<file path="config.mk">
export PLATFORM = asap7
export DESIGN_NAME = swi_debouncer_flat
export DESIGN_NICKNAME = d
export VERILOG_FILES = /design/src/rtl/swi_debouncer_if.sv /design/src/rtl/swi_debouncer.sv /design/src/flat_wrapper.sv
export SDC_FILE = /design/constraint.sdc
export NUM_CORES = 1
export LEC_CHECK = 0
export BUFFER_PORTS_ARGS = -buffer_cell BUFx2_ASAP7_75t_R
export CAP_MARGIN = 20
export CORE_MARGIN = 0.75
export CORE_UTILIZATION = 62
export CORNER = BC
export CTS_CLUSTER_SIZE = 20
export DETAILED_ROUTE_END_ITERATION = 7
export PLACE_DENSITY = 0.85
export SKIP_LAST_GASP = 1
export SYNTH_ARGS = -nofsm -noshare
export SYNTH_HDL_FRONTEND = slang
export SYNTH_SLANG_ARGS = --single-unit
</file>
<file path="constraint.sdc">
# times in ps, capacitances in fF
create_clock -name clk_2 -period 230 [get_ports clk_2]
set_clock_uncertainty 15 [all_clocks]
set_input_delay 34.5 -clock clk_2 [delete_from_list [all_inputs] [get_ports clk_2]]
set_output_delay 34.5 -clock clk_2 [all_outputs]
set_load 10 [all_outputs]
</file>
<file path="src/rtl/swi_debouncer_if.sv">
// Change-event handshake between the switch debouncer and its consumers.
// master produces events, slave accepts them with evt_ready.
interface swi_debouncer_if #(
    parameter int NBITS = 8
);
    logic             evt_valid;
    logic             evt_ready;
    logic [NBITS-1:0] evt_bits;
    logic [NBITS-1:0] evt_changed;
    logic             evt_overflow;

    modport master (
        output evt_valid,
        input  evt_ready,
        output evt_bits,
        output evt_changed,
        output evt_overflow
    );

    modport slave (
        input  evt_valid,
        output evt_ready,
        input  evt_bits,
        input  evt_changed,
        input  evt_overflow
    );
endinterface

</file>
<file path="src/rtl/swi_debouncer.sv">
// Switch conditioner: per-bit synchroniser, debounce filter, edge pulses
// and a coalescing change-event port toward the display stage.
module swi_debouncer #(
    parameter int NBITS           = 8,
    parameter int SYNC_STAGES     = 2,
    parameter int DEBOUNCE_CYCLES = 4
) (
    input  logic             clk_2,
    input  logic             rst_n,
    input  logic [NBITS-1:0] swi_raw,
    output logic [NBITS-1:0] swi_db,
    output logic [NBITS-1:0] rise,
    output logic [NBITS-1:0] fall,
    swi_debouncer_if.master  evt
);

    localparam int CW = $clog2(DEBOUNCE_CYCLES + 1);
    localparam logic [CW-1:0] CNT_LAST = CW'(DEBOUNCE_CYCLES - 1);

    typedef enum logic {
        IDLE,
        PEND
    } evt_state_t;

    logic [SYNC_STAGES-1:0][NBITS-1:0] sync_q;
    logic [NBITS-1:0]                  s;

    logic [NBITS-1:0][CW-1:0] cnt_q;
    logic [NBITS-1:0][CW-1:0] cnt_d;
    logic [NBITS-1:0]         db_d;
    logic [NBITS-1:0]         rise_d;
    logic [NBITS-1:0]         fall_d;

    evt_state_t       state_q;
    evt_state_t       state_d;
    logic [NBITS-1:0] bits_q;
    logic [NBITS-1:0] bits_d;
    logic [NBITS-1:0] chg_q;
    logic [NBITS-1:0] chg_d;
    logic             ovf_q;
    logic             ovf_d;
    logic [NBITS-1:0] m;
    logic             acc;

    // Index 0 is the newest sample; the last stage is the metastability-safe one.
    always_ff @(posedge clk_2 or negedge rst_n) begin
        if (!rst_n) begin
            sync_q <= '0;
        end else begin
            sync_q <= {sync_q[SYNC_STAGES-2:0], swi_raw};
        end
    end

    assign s = sync_q[SYNC_STAGES-1];

    always_comb begin
        cnt_d  = cnt_q;
        db_d   = swi_db;
        rise_d = '0;
        fall_d = '0;
        for (int i = 0; i < NBITS; i++) begin
            if (s[i] == swi_db[i]) begin
                cnt_d[i] = '0;
            end else if (cnt_q[i] == CNT_LAST) begin
                db_d[i]   = s[i];
                cnt_d[i]  = '0;
                rise_d[i] = s[i];
                fall_d[i] = ~s[i];
            end else begin
                cnt_d[i] = cnt_q[i] + 1'b1;
            end
        end
    end

    // Pulses are registered alongside swi_db so they line up with the new level.
    always_ff @(posedge clk_2 or negedge rst_n) begin
        if (!rst_n) begin
            cnt_q  <= '0;
            swi_db <= '0;
            rise   <= '0;
            fall   <= '0;
        end else begin
            cnt_q  <= cnt_d;
            swi_db <= db_d;
            rise   <= rise_d;
            fall   <= fall_d;
        end
    end

    assign m   = rise | fall;
    assign acc = (state_q == PEND) & evt.evt_ready;

    always_comb begin
        state_d = state_q;
        bits_d  = bits_q;
        chg_d   = chg_q;
        ovf_d   = ovf_q;
        unique case (state_q)
            IDLE: begin
                if (|m) begin
                    state_d = PEND;
                    bits_d  = swi_db;
                    chg_d   = m;
                    ovf_d   = 1'b0;
                end
            end
            PEND: begin
                if (acc) begin
                    if (|m) begin
                        bits_d = swi_db;
                        chg_d  = m;
                        ovf_d  = 1'b0;
                    end else begin
                        state_d = IDLE;
                        bits_d  = '0;
                        chg_d   = '0;
                        ovf_d   = 1'b0;
                    end
                end else if (|m) begin
                    // Unaccepted event absorbs the new change instead of dropping it.
                    bits_d = swi_db;
                    chg_d  = chg_q | m;
                    ovf_d  = 1'b1;
                end
            end
        endcase
    end

    always_ff @(posedge clk_2 or negedge rst_n) begin
        if (!rst_n) begin
            state_q <= IDLE;
            bits_q  <= '0;
            chg_q   <= '0;
            ovf_q   <= 1'b0;
        end else begin
            state_q <= state_d;
            bits_q  <= bits_d;
            chg_q   <= chg_d;
            ovf_q   <= ovf_d;
        end
    end

    assign evt.evt_valid    = (state_q == PEND);
    assign evt.evt_bits     = bits_q;
    assign evt.evt_changed  = chg_q;
    assign evt.evt_overflow = ovf_q;

endmodule

</file>
<file path="src/flat_wrapper.sv">
// flat-port wrapper written by rule: the top's interface ports become plain ports
module swi_debouncer_flat 
#(
    parameter int NBITS           = 8,
    parameter int SYNC_STAGES     = 2,
    parameter int DEBOUNCE_CYCLES = 4
)
  (clk_2, rst_n, swi_raw, swi_db, rise, fall, evt_evt_valid, evt_evt_ready, evt_evt_bits, evt_evt_changed, evt_evt_overflow);
  swi_debouncer_if #(.NBITS(NBITS)) evt_i ();
  input  logic clk_2;
  input  logic rst_n;
  input  logic [NBITS-1:0] swi_raw;
  output logic [NBITS-1:0] swi_db;
  output logic [NBITS-1:0] rise;
  output logic [NBITS-1:0] fall;
  output wire logic [$bits(evt_i.evt_valid)-1:0] evt_evt_valid;
  input wire logic [$bits(evt_i.evt_ready)-1:0] evt_evt_ready;
  output wire logic [$bits(evt_i.evt_bits)-1:0] evt_evt_bits;
  output wire logic [$bits(evt_i.evt_changed)-1:0] evt_evt_changed;
  output wire logic [$bits(evt_i.evt_overflow)-1:0] evt_evt_overflow;
  assign evt_evt_valid = evt_i.evt_valid;
  assign evt_i.evt_ready = evt_evt_ready;
  assign evt_evt_bits = evt_i.evt_bits;
  assign evt_evt_changed = evt_i.evt_changed;
  assign evt_evt_overflow = evt_i.evt_overflow;
  swi_debouncer #(.NBITS(NBITS), .SYNC_STAGES(SYNC_STAGES), .DEBOUNCE_CYCLES(DEBOUNCE_CYCLES)) u_core (.clk_2(clk_2), .rst_n(rst_n), .swi_raw(swi_raw), .swi_db(swi_db), .rise(rise), .fall(fall), .evt(evt_i));
endmodule
</file>
==> results of run 1 <==
## sequential cells by signal, summed over array words and instances (netlist names)
signal                   flops
u_core.swi_db                8
u_core.rise                  8
u_core.sync_q                8
u_core.s                     8
u_core.evt.evt_overflow      1
u_core.cnt_q                24
u_core.evt.evt_changed       8
u_core.evt.evt_valid         1
u_core.fall                  8
u_core.evt.evt_bits          8
## layout make-up
class                      count  share of cell area
sequential                    82               0.508
multi-input combinational    130               0.233
timing repair buffer          82              0.0991
tie                           82              0.0586
inverter                      67              0.0493
tap                           64              0.0305
clock buffer                  13              0.0188
clock inverter                 2             0.00238
## per-layer routing
layer  vias up  share of wire
M6           0              0
M1        1140              -
M3         149           0.52
M7           -              0
M2        1632           0.36
M5           0          0.033
M4          38          0.087
## synth_stat cells, drive strengths merged
master     instances  area [sq um]
AND2              27          2.48
OA31               1         0.219
AND4              20          2.10
NAND2              6         0.583
AO21               4         0.365
INV               67          3.02
BUF                1         0.117
XOR2              16          2.57
OA211             16          1.87
OA21               3         0.306
NOR2              13          1.14
TIEHI              1        0.0437
AND3               1        0.0875
AOI211             1         0.175
DFFASRHQN         82          31.1
OAI21              8         0.933
AOI21              8         0.933
OR2                6         0.525
## worst min path at each step
| stage | from | endpoint | slack, ps | depth (start not counted) |
|---|---|---|---|---|
| floorplan | rst_n | u_core.cnt_q[0]$_DFF_PN0_ | 3 | 0 |
| global placement | u_core.sync_q[7]$_DFF_PN0_ | u_core.s[7]$_DFF_PN0_ | 16 | 1 |
| detailed placement | u_core.sync_q[6]$_DFF_PN0_ | u_core.s[6]$_DFF_PN0_ | 16 | 1 |
| CTS | rst_n | u_core.cnt_q[20]$_DFF_PN0_ | 0.2 | 3 |
| global route | evt_evt_ready | u_core.evt.evt_valid$_DFF_PN0_ | 1 | 4 |
| finish | evt_evt_ready | u_core.evt.evt_valid$_DFF_PN0_ | 3 | 4 |
## cell families (layout without fill, tap and decap cells)
group | Yosys count | count (layout) | share of synthesized area
simple gates | 73 | 73 | 0.142
buf+inv | 68 | 164 | 0.0646
flops | 82 | 82 | 0.640
xor+xnor | 16 | 16 | 0.0529
other cells | 1 | 82 | 0.000901
compound gates | 41 | 41 | 0.0988
## power breakdown
| group | switching [mW] | internal [mW] |
|---|---|---|
| Sequential | 0.159 | 0.635 |
| Clock | 0.170 | 0.107 |
| Combinational | 0.628 | 0.439 |
| Total | 0.956 | 1.18 |
## critical path, delay by kind of cell (launching register included)
kind                   cells  cell delay, ps
buffers and inverters      2              47
DFF                        1              57
## through the flow
| stage | utilization | cell area, sq um |
|---|---|---|
| floorplan | - | 52.1 |
| global placement | 0.761 | 57.9 |
| detailed placement | 0.761 | 57.9 |
| CTS | 0.804 | 61.1 |
| global route | 0.805 | 61.2 |
| finish | 0.805 | 61.2 |
## timing repair
| item | 4_1_cts | 5_1_grt |
|---|---|---|
| endpoints found under the hold margin | 32 | 13 |
| setup buffers | 0 | 0 |
| hold buffers | 27 | 1 |
==> results by group, run 1 <==
GRT
  • Vias in the first global route: 2809
  • Layer carrying the most global-route usage: M2
  • First-pass GRT wire length: 1270 um
  • GRT Residual Overflow: 0
  • M2 usage: 0.205
  • Grt M3 use: 0.183
  • M4 Use GR: 0.0354
  • Largest net degree at the start of global routing: 40
  • Tot GR Track Use: 0.0911

Drt
  • M2 Routed Length: 258 um
  • Via/cell ratio: 5.67
  • Starting DRT DRC Count: 77
  • DR WL M3: 375 um
  • M4 routed WL: 63 um
  • Drt pass-1 iters: 4
  • Total Wirelength: 721 um
  • Routed Antenna Nets: 0
  • Routed WL per cell: 1.38 um
  • DR vias: 2959
  • Drt drc: 0

Critical path
  • Setup crit start: u_core.swi_db[5]$_DFFE_PN0P_
  • Crit Path Category: reg -> out
  • CP Data Required Time: 181 ps
  • Crit-path cells: INVx1 -> BUFx2
  • Reg2reg setup slack: 68 ps
  • Crit end category: output pin
  • Critical path peak fanout: 4
  • R2R depth: 4
  • R2R Path Start: u_core.rise[7]$_DFF_PN0_
  • R2R Path End: u_core.evt.evt_overflow$_DFFE_PN0P_
  • CP max-delay cell: DFFASRHQNx1
  • CP peak stage delay: 57 ps
  • Worst Path Arrival: 152 ps
  • CP endpoint: swi_db[5]
  • Worst Setup Start Kind: register

STA
  • Final Setup Violations: 0
  • Final hold slack: 3.30 ps
  • Worst-Margin Slew: 75.3 ps
  • Tcrit/Tclk final: 0.874
  • Slew margin rel.: 0.765
  • Final Hold Fails: 0
  • Post-route worst setup slack: 28.9 ps
  • TNS Setup: 0 ps
  • RSZ-0062 raised after global routing: no
  • Slew Limit Fails: 0
  • Fin crit period: 201 ps
  • Peak Freq: 4970 MHz

Die
  • I/O pins: 53
  • Die X: 10.3 um
  • Core ar.: 76.0 sq um
  • Rows: 32
  • Die footprint: 107 sq um
  • Die height: 10.3 um
  • Initial core utilization: 0.638

Placed design
  • Final GP Congestion: 0.562
  • Post-DP HPWL: 517 um
  • Placed cell count: 479
  • Port Buf Inserts: 52
  • Post-place setup slack: 71.3 ps

Run
  • Max-Cap Viols: 0

Clock tree
  • Clock Sinks: 82
  • PostCTS Resize Cnt: 0
  • CTS tree: built
  • Clk slew on worst S/H paths: 27 ps
  • CTS Root Buffer Type: BUFx2
  • H-Tree Depth: 3
  • Worst skew pair latency: 47 ps
  • Inserted Clock Buffers: 9
  • Clk buf depth: 2

Cells and area
  • Layout cell share with drive strength beyond 1: 0.389
  • Area grow syn2layout: 26.1%
  • Multi-input logic area: 14.3 sq um
  • Most common cell after layout, fill and taps aside: BUFx2
  • Nets: 465
  • Register area: 31.1 sq um
  • Non-filler cells, final: 522
  • Number of fill cells in the layout: 344
  • # diodes: 0
  • Commonest cells after routing, fill and taps aside: 91 x BUFx2, 82 x DFFASRHQNx1, 82 x TIEHIx1, 61 x INVx1, 25 x AND2x2

Min path
  • Worst Hold Class: in -> reg

Power and ir drop
  • Static Leakage: 26.6 nW
  • Maximum vdd drop: 12.9 mV
  • Overall power: 2.14 mW
  • Power per cell area: 34900 nW/um^2

Synthesis
  • YS warnings: 1
  • Post-synth design cell area: 48.5 sq um
  • Seq cells post-synth: 82
  • Yosys cell types: 23
  • Post-Syn Area per Cell: 0.173 sq um
  • Sequential fraction of the synthesis area: 0.640
  • Syn Inst Count: 281

Run status
  • Status: completed
Note: power is estimated with default switching activity, not from simulation.
==> run 2: changes to the inputs <==
--- a/config.mk
+++ b/config.mk
@@ -7,12 +7,14 @@
 export LEC_CHECK = 0
 export BUFFER_PORTS_ARGS = -buffer_cell BUFx2_ASAP7_75t_R
 export CAP_MARGIN = 20
+export CELL_PAD_IN_SITES_DETAIL_PLACEMENT = 2
+export CELL_PAD_IN_SITES_GLOBAL_PLACEMENT = 2
 export CORE_MARGIN = 0.75
-export CORE_UTILIZATION = 62
+export CORE_UTILIZATION = 43
 export CORNER = BC
 export CTS_CLUSTER_SIZE = 20
 export DETAILED_ROUTE_END_ITERATION = 7
-export PLACE_DENSITY = 0.85
+export PLACE_DENSITY = 0.84
 export SKIP_LAST_GASP = 1
 export SYNTH_ARGS = -nofsm -noshare
 export SYNTH_HDL_FRONTEND = slang
==> run 2 against run 1 <==
  * Critical path depth unchanged
  * Utilization down 25 points
  * Routed wire length rose by 26%
  * Combinational power about the same
  * Sequential share of layout area decreased by 0.61 points
  * Non-clock buffer count rose by 1
  * Maximum frequency decreased by 0.97%
  * Count of clock-buffer cells in the layout unchanged
  * Sequential power up 0.5%
  * Largest cell class unchanged
  * Highest routed layer unchanged
==> results by group, run 2 (synthesized netlist as in run 1, its figures left out) <==
Run status
  • Status: completed

Cells and area
  • Final instance area: 61.9 sq um
  • Layout cell share with drive strength beyond 1: 0.389
  • Area grow syn2layout: 27.6%
  • Final core occ: 0.556
  • Most common cell after layout, fill and taps aside: BUFx2
  • Non-filler cells, final: 536
  • Commonest cells after routing, fill and taps aside: 89 x BUFx2, 82 x DFFASRHQNx1, 82 x TIEHIx1, 61 x INVx1, 25 x AND2x2
  • Largest register by flop count: u_core.cnt_q
  • Max reg flops: 24
  • # diodes: 0
  • Nets: 466

Clock tree
  • Clock Sinks: 82
  • PostCTS Resize Cnt: 0
  • CTS tree: built
  • Clk buf depth: 2
  • Clk slew on worst S/H paths: 27 ps
  • CTS Root Buffer Type: BUFx2
  • Worst skew pair latency: 47 ps
  • H-Tree Depth: 3
  • Inserted Clock Buffers: 9

Die
  • Core ar.: 111 sq um
  • Rows: 39
  • I/O pins: 53
  • Initial core utilization: 0.436
  • Die footprint: 147 sq um
  • Die X: 12.1 um
  • Die height: 12.1 um

STA
  • RSZ-0062 raised after global routing: no
  • Tcrit/Tclk final: 0.883
  • Slew margin rel.: 0.797
  • Peak Freq: 4920 MHz
  • Slew Limit Fails: 0
  • Final Setup Violations: 0
  • Worst-Margin Slew: 65.1 ps
  • Fin crit period: 203 ps
  • TNS Setup: 0 ps
  • Final Hold Fails: 0

GRT
  • Vias in the first global route: 3083
  • First-pass GRT wire length: 1510 um
  • GRT Residual Overflow: 0
  • Largest net degree at the start of global routing: 33
  • Tot GR Track Use: 0.0807

Critical path
  • R2R depth: 4
  • Reg2reg setup slack: 63 ps
  • CP Data Required Time: 181 ps
  • R2R Path Start: u_core.rise[1]$_DFF_PN0_
  • Crit end category: output pin
  • CP peak stage delay: 57 ps
  • Crit Path Category: reg -> out
  • Crit-path cells: INVx1 -> BUFx2
  • Critical path peak fanout: 4
  • R2R Path End: u_core.evt.evt_changed[1]$_DFFE_PN0P_
  • Worst Setup Start Kind: register
  • Worst Path Arrival: 154 ps
  • CP max-delay cell: DFFASRHQNx1

Drt
  • Starting DRT DRC Count: 56
  • Total Wirelength: 911 um
  • Drt drc: 0
  • DR WL M3: 489 um
  • Routed Antenna Nets: 0
  • DR vias: 3019
  • M2 Routed Length: 338 um
  • M4 routed WL: 52 um
  • Drt pass-1 iters: 2
  • Via/cell ratio: 5.63
  • Routed WL per cell: 1.70 um

Min path
  • Worst Hold Path Cells: 4
  • Hold_sp: evt_evt_ready
  • Hold-critical path endpoint: u_core.evt.evt_valid$_DFF_PN0_
  • Worst Hold Class: in -> reg

Power and ir drop
  • Maximum vdd drop: 13.2 mV
  • Static Leakage: 27.0 nW
  • Overall power: 2.20 mW
  • Power per cell area: 35500 nW/um^2

Placed design
  • Placed Area: 58.3 sq um
  • Placed cell count: 494
  • Post-DP HPWL: 654 um
  • Port Buf Inserts: 52
  • Final GP Congestion: 0.536

Run
  • Max-Cap Viols: 0
run 2: layout make-up:
cell class / instances / area (sq um)
clock buffers: 13 / 1.47
clock inverters: 1 / 0.0729
fillers: 759 / 49.5
inverters: 67 / 3.02
multi-input cells: 130 / 14.3
flip-flops and latches: 82 / 31.1
well taps: 78 / 2.27
tie cells: 82 / 3.59
repair buffers: 83 / 6.15
run 2: worst max-delay path: cells and delay by family, from the launching register on:
kind,cells,cell delay [ps]
DFF,1,57
buffers and inverters,2,49
run 2: worst max path at each step:
stage               slack, ps                      startpoint                                    end
finish                     27    u_core.swi_db[7]$_DFFE_PN0P_                              swi_db[7]
detailed placement         70        u_core.rise[3]$_DFF_PN0_  u_core.evt.evt_changed[1]$_DFFE_PN0P_
global route               17    u_core.swi_db[7]$_DFFE_PN0P_                              swi_db[7]
CTS                        25    u_core.swi_db[5]$_DFFE_PN0P_                              swi_db[5]
floorplan                  69  u_core.evt.evt_valid$_DFF_PN0_       u_core.evt.evt_bits[0]$_DFF_PN0_
global placement           71        u_core.rise[3]$_DFF_PN0_  u_core.evt.evt_changed[7]$_DFFE_PN0P_
run 2: what timing repair did:
item	4_1_cts	5_1_grt
setup buffers	0	0
hold endpoints to repair	28	0
endpoints found under the setup margin	0	0
hold buffers	28	0
run 2: metal layers:
metal | vias to the layer above | track usage | part of all wire
M7 | - | 0 | 0
M6 | 0 | 0 | 0
M4 | 42 | 0.0191 | 0.057
M1 | 1141 | - | -
M5 | 0 | 0.0295 | 0.033
M3 | 117 | 0.176 | 0.54
M2 | 1719 | 0.170 | 0.37
run 2: per-stage QoR:
step,setup slack [ps],hold slack (ps)
final,26.9,3.40
after global routing,17.1,0.175
after CTS,24.9,1.75
after detailed placement,69.8,16.5
after global placement,70.7,15.9
after floorplan,68.9,2.60
run 2: power by group:
| group | total [mW] | switching (mW) | leakage [nW] | internal, mW |
|---|---|---|---|---|
| Combinational | 1.08 | 0.639 | 16.8 | 0.439 |
| Clock | 0.324 | 0.172 | 1.20 | 0.152 |
| Sequential | 0.797 | 0.162 | 9.00 | 0.635 |
==> run 3: changes to the inputs <==
--- a/config.mk
+++ b/config.mk
@@ -10,11 +10,11 @@
 export CELL_PAD_IN_SITES_DETAIL_PLACEMENT = 2
 export CELL_PAD_IN_SITES_GLOBAL_PLACEMENT = 2
 export CORE_MARGIN = 0.75
-export CORE_UTILIZATION = 43
+export CORE_UTILIZATION = 40
 export CORNER = BC
 export CTS_CLUSTER_SIZE = 20
 export DETAILED_ROUTE_END_ITERATION = 7
-export PLACE_DENSITY = 0.84
+export PLACE_DENSITY = 0.79
 export SKIP_LAST_GASP = 1
 export SYNTH_ARGS = -nofsm -noshare
 export SYNTH_HDL_FRONTEND = slang
==> constraint.sdc (replaced) <==
# times in ps, capacitances in fF
create_clock -name clk_2 -period 225 [get_ports clk_2]
set_clock_uncertainty 15 [all_clocks]
set_input_delay 33.75 -clock clk_2 [delete_from_list [all_inputs] [get_ports clk_2]]
set_output_delay 33.75 -clock clk_2 [all_outputs]
set_load 10 [all_outputs]
==> run 3 against run 2 <==
  * Sequential cell count unchanged
  * Power grew 5.4%
  * Die area rose by 6.6%
  * Critical path type unchanged
==> results by group, run 3 (synthesized netlist as in run 1, its figures left out) <==
Run status
  • Status: completed

Drt
  • Total Wirelength: 866 um
  • Drt drc: 0
  • M2 Routed Length: 325 um
  • Starting DRT DRC Count: 51
  • Via/cell ratio: 5.55
  • DR WL M3: 451 um
  • Routed WL per cell: 1.61 um
  • DR vias: 2993
  • Drt pass-1 iters: 2
  • M4 routed WL: 57 um
  • Routed Antenna Nets: 0

Clock tree
  • Clock Sinks: 82
  • Worst skew pair latency: 48 ps
  • Inserted Clock Buffers: 9
  • CTS tree: built
  • CTS Root Buffer Type: BUFx4
  • H-Tree Depth: 3
  • Clk slew on worst S/H paths: 19 ps
  • PostCTS Resize Cnt: 0
  • Clk buf depth: 2
  • Post-CTS Setup Bufs: 0

STA
  • Peak Freq: 4950 MHz
  • Fin crit period: 202 ps
  • Worst-Margin Slew: 82.1 ps
  • Final Hold Fails: 0
  • TNS Setup: 0 ps
  • Slew Limit Fails: 0
  • RSZ-0062 raised after global routing: no
  • Final hold slack: 3.41 ps
  • Tcrit/Tclk final: 0.898
  • Slew margin rel.: 0.744
  • Final Setup Violations: 0

Die
  • Rows: 40
  • Core ar.: 118 sq um
  • Die footprint: 157 sq um
  • Die height: 12.5 um
  • I/O pins: 53
  • Die X: 12.5 um
  • Initial core utilization: 0.410

Placed design
  • Post-DP HPWL: 628 um
  • Port Buf Inserts: 52
  • Final GP Congestion: 0.535

Cells and area
  • Largest register by flop count: u_core.cnt_q
  • Max reg flops: 24
  • Layout cell share with drive strength beyond 1: 0.390
  • Area grow syn2layout: 28.7%
  • # diodes: 0
  • Nets: 465
  • Commonest cells after routing, fill and taps aside: 82 x DFFASRHQNx1, 82 x TIEHIx1, 81 x BUFx2, 61 x INVx1, 25 x AND2x2

Critical path
  • Worst Setup Start Kind: register
  • Crit Path Category: reg -> out
  • Worst Path Arrival: 153 ps
  • Crit end category: output pin
  • Critical path peak fanout: 4
  • CP Data Required Time: 176 ps
  • Reg2reg setup slack: 61 ps

GRT
  • Largest net degree at the start of global routing: 34
  • First-pass GRT wire length: 1450 um
  • GRT Residual Overflow: 0
  • Vias in the first global route: 3034
  • Tot GR Track Use: 0.0742

Min path
  • Worst Hold Class: in -> reg

Power and ir drop
  • Static Leakage: 27.5 nW
  • Maximum vdd drop: 13.3 mV
  • Power per cell area: 37100 nW/um^2

Run
  • Max-Cap Viols: 0
[run 3: report_power, final]
group / leakage [nW] / switching [mW] / internal [mW] / total (mW)
registers: 9.00 / 0.166 / 0.650 / 0.816
clock network: 1.70 / 0.189 / 0.216 / 0.405
logic: 16.8 / 0.649 / 0.449 / 1.10
total: 27.5 / 1.00 / 1.32 / 2.32
[run 3: area by class of cell]
type	instances	area [sq um]
tie cells	82	3.59
clock inverters	2	0.175
inverters	67	3.02
fillers	785	55.9
flip-flops and latches	82	31.1
clock buffers	14	1.87
repair buffers	82	6.12
multi-input cells	130	14.3
well taps	80	2.33
[run 3: per-layer routing]
metal | GRT usage | up-vias | share of wire
M5 | 0.0248 | 0 | 0.036
M4 | 0.0258 | 39 | 0.066
M1 | - | 1141 | -
M6 | 0 | 0 | 0
M7 | 0 | - | 0
M3 | 0.155 | 111 | 0.52
M2 | 0.160 | 1702 | 0.38
[run 3: critical path: stages, from the launching register on]
cell	delay (ps)
DFFASRHQNx1	56
INVx1	19
BUFx2	30
[run 3: per-stage QoR]
| step | power (mW) | utilization | area, sq um | std cells | setup slack (ps) |
|---|---|---|---|---|---|
| after floorplan | 1.73 | - | 52.1 | 362 | 63.9 |
| after global placement | 1.91 | 0.493 | 58.4 | 495 | 65.6 |
| after detailed placement | 1.92 | 0.493 | 58.4 | 495 | 65.4 |
| after CTS | 2.33 | 0.528 | 62.5 | 539 | 20.7 |
| after global routing | 2.40 | 0.528 | 62.5 | 539 | 14.7 |
| final | 2.32 | 0.528 | 62.5 | 539 | 22.9 |
[run 3: worst paths after layout]
| path | startpoint | end | cells past startpoint |
|---|---|---|---|
| worst min register to register | u_core.sync_q[0]$_DFF_PN0_ | u_core.s[0]$_DFF_PN0_ | 1 |
| min in group asynchronous | rst_n | u_core.cnt_q[9]$_DFF_PN0_ | 4 |
| max in group asynchronous | rst_n | u_core.fall[1]$_DFF_PN0_ | 4 |
| worst min-delay path | evt_evt_ready | u_core.evt.evt_valid$_DFF_PN0_ | 4 |
| worst max-delay path | u_core.swi_db[7]$_DFFE_PN0P_ | swi_db[7] | 2 |
| worst max register to register | u_core.fall[7]$_DFF_PN0_ | u_core.evt.evt_changed[5]$_DFFE_PN0P_ | 4 |
[run 3: repair_timing]
item,in CTS,in global routing
setup endpoints to repair,0,0
endpoints found under the hold margin,34,0
hold buffers,28,0
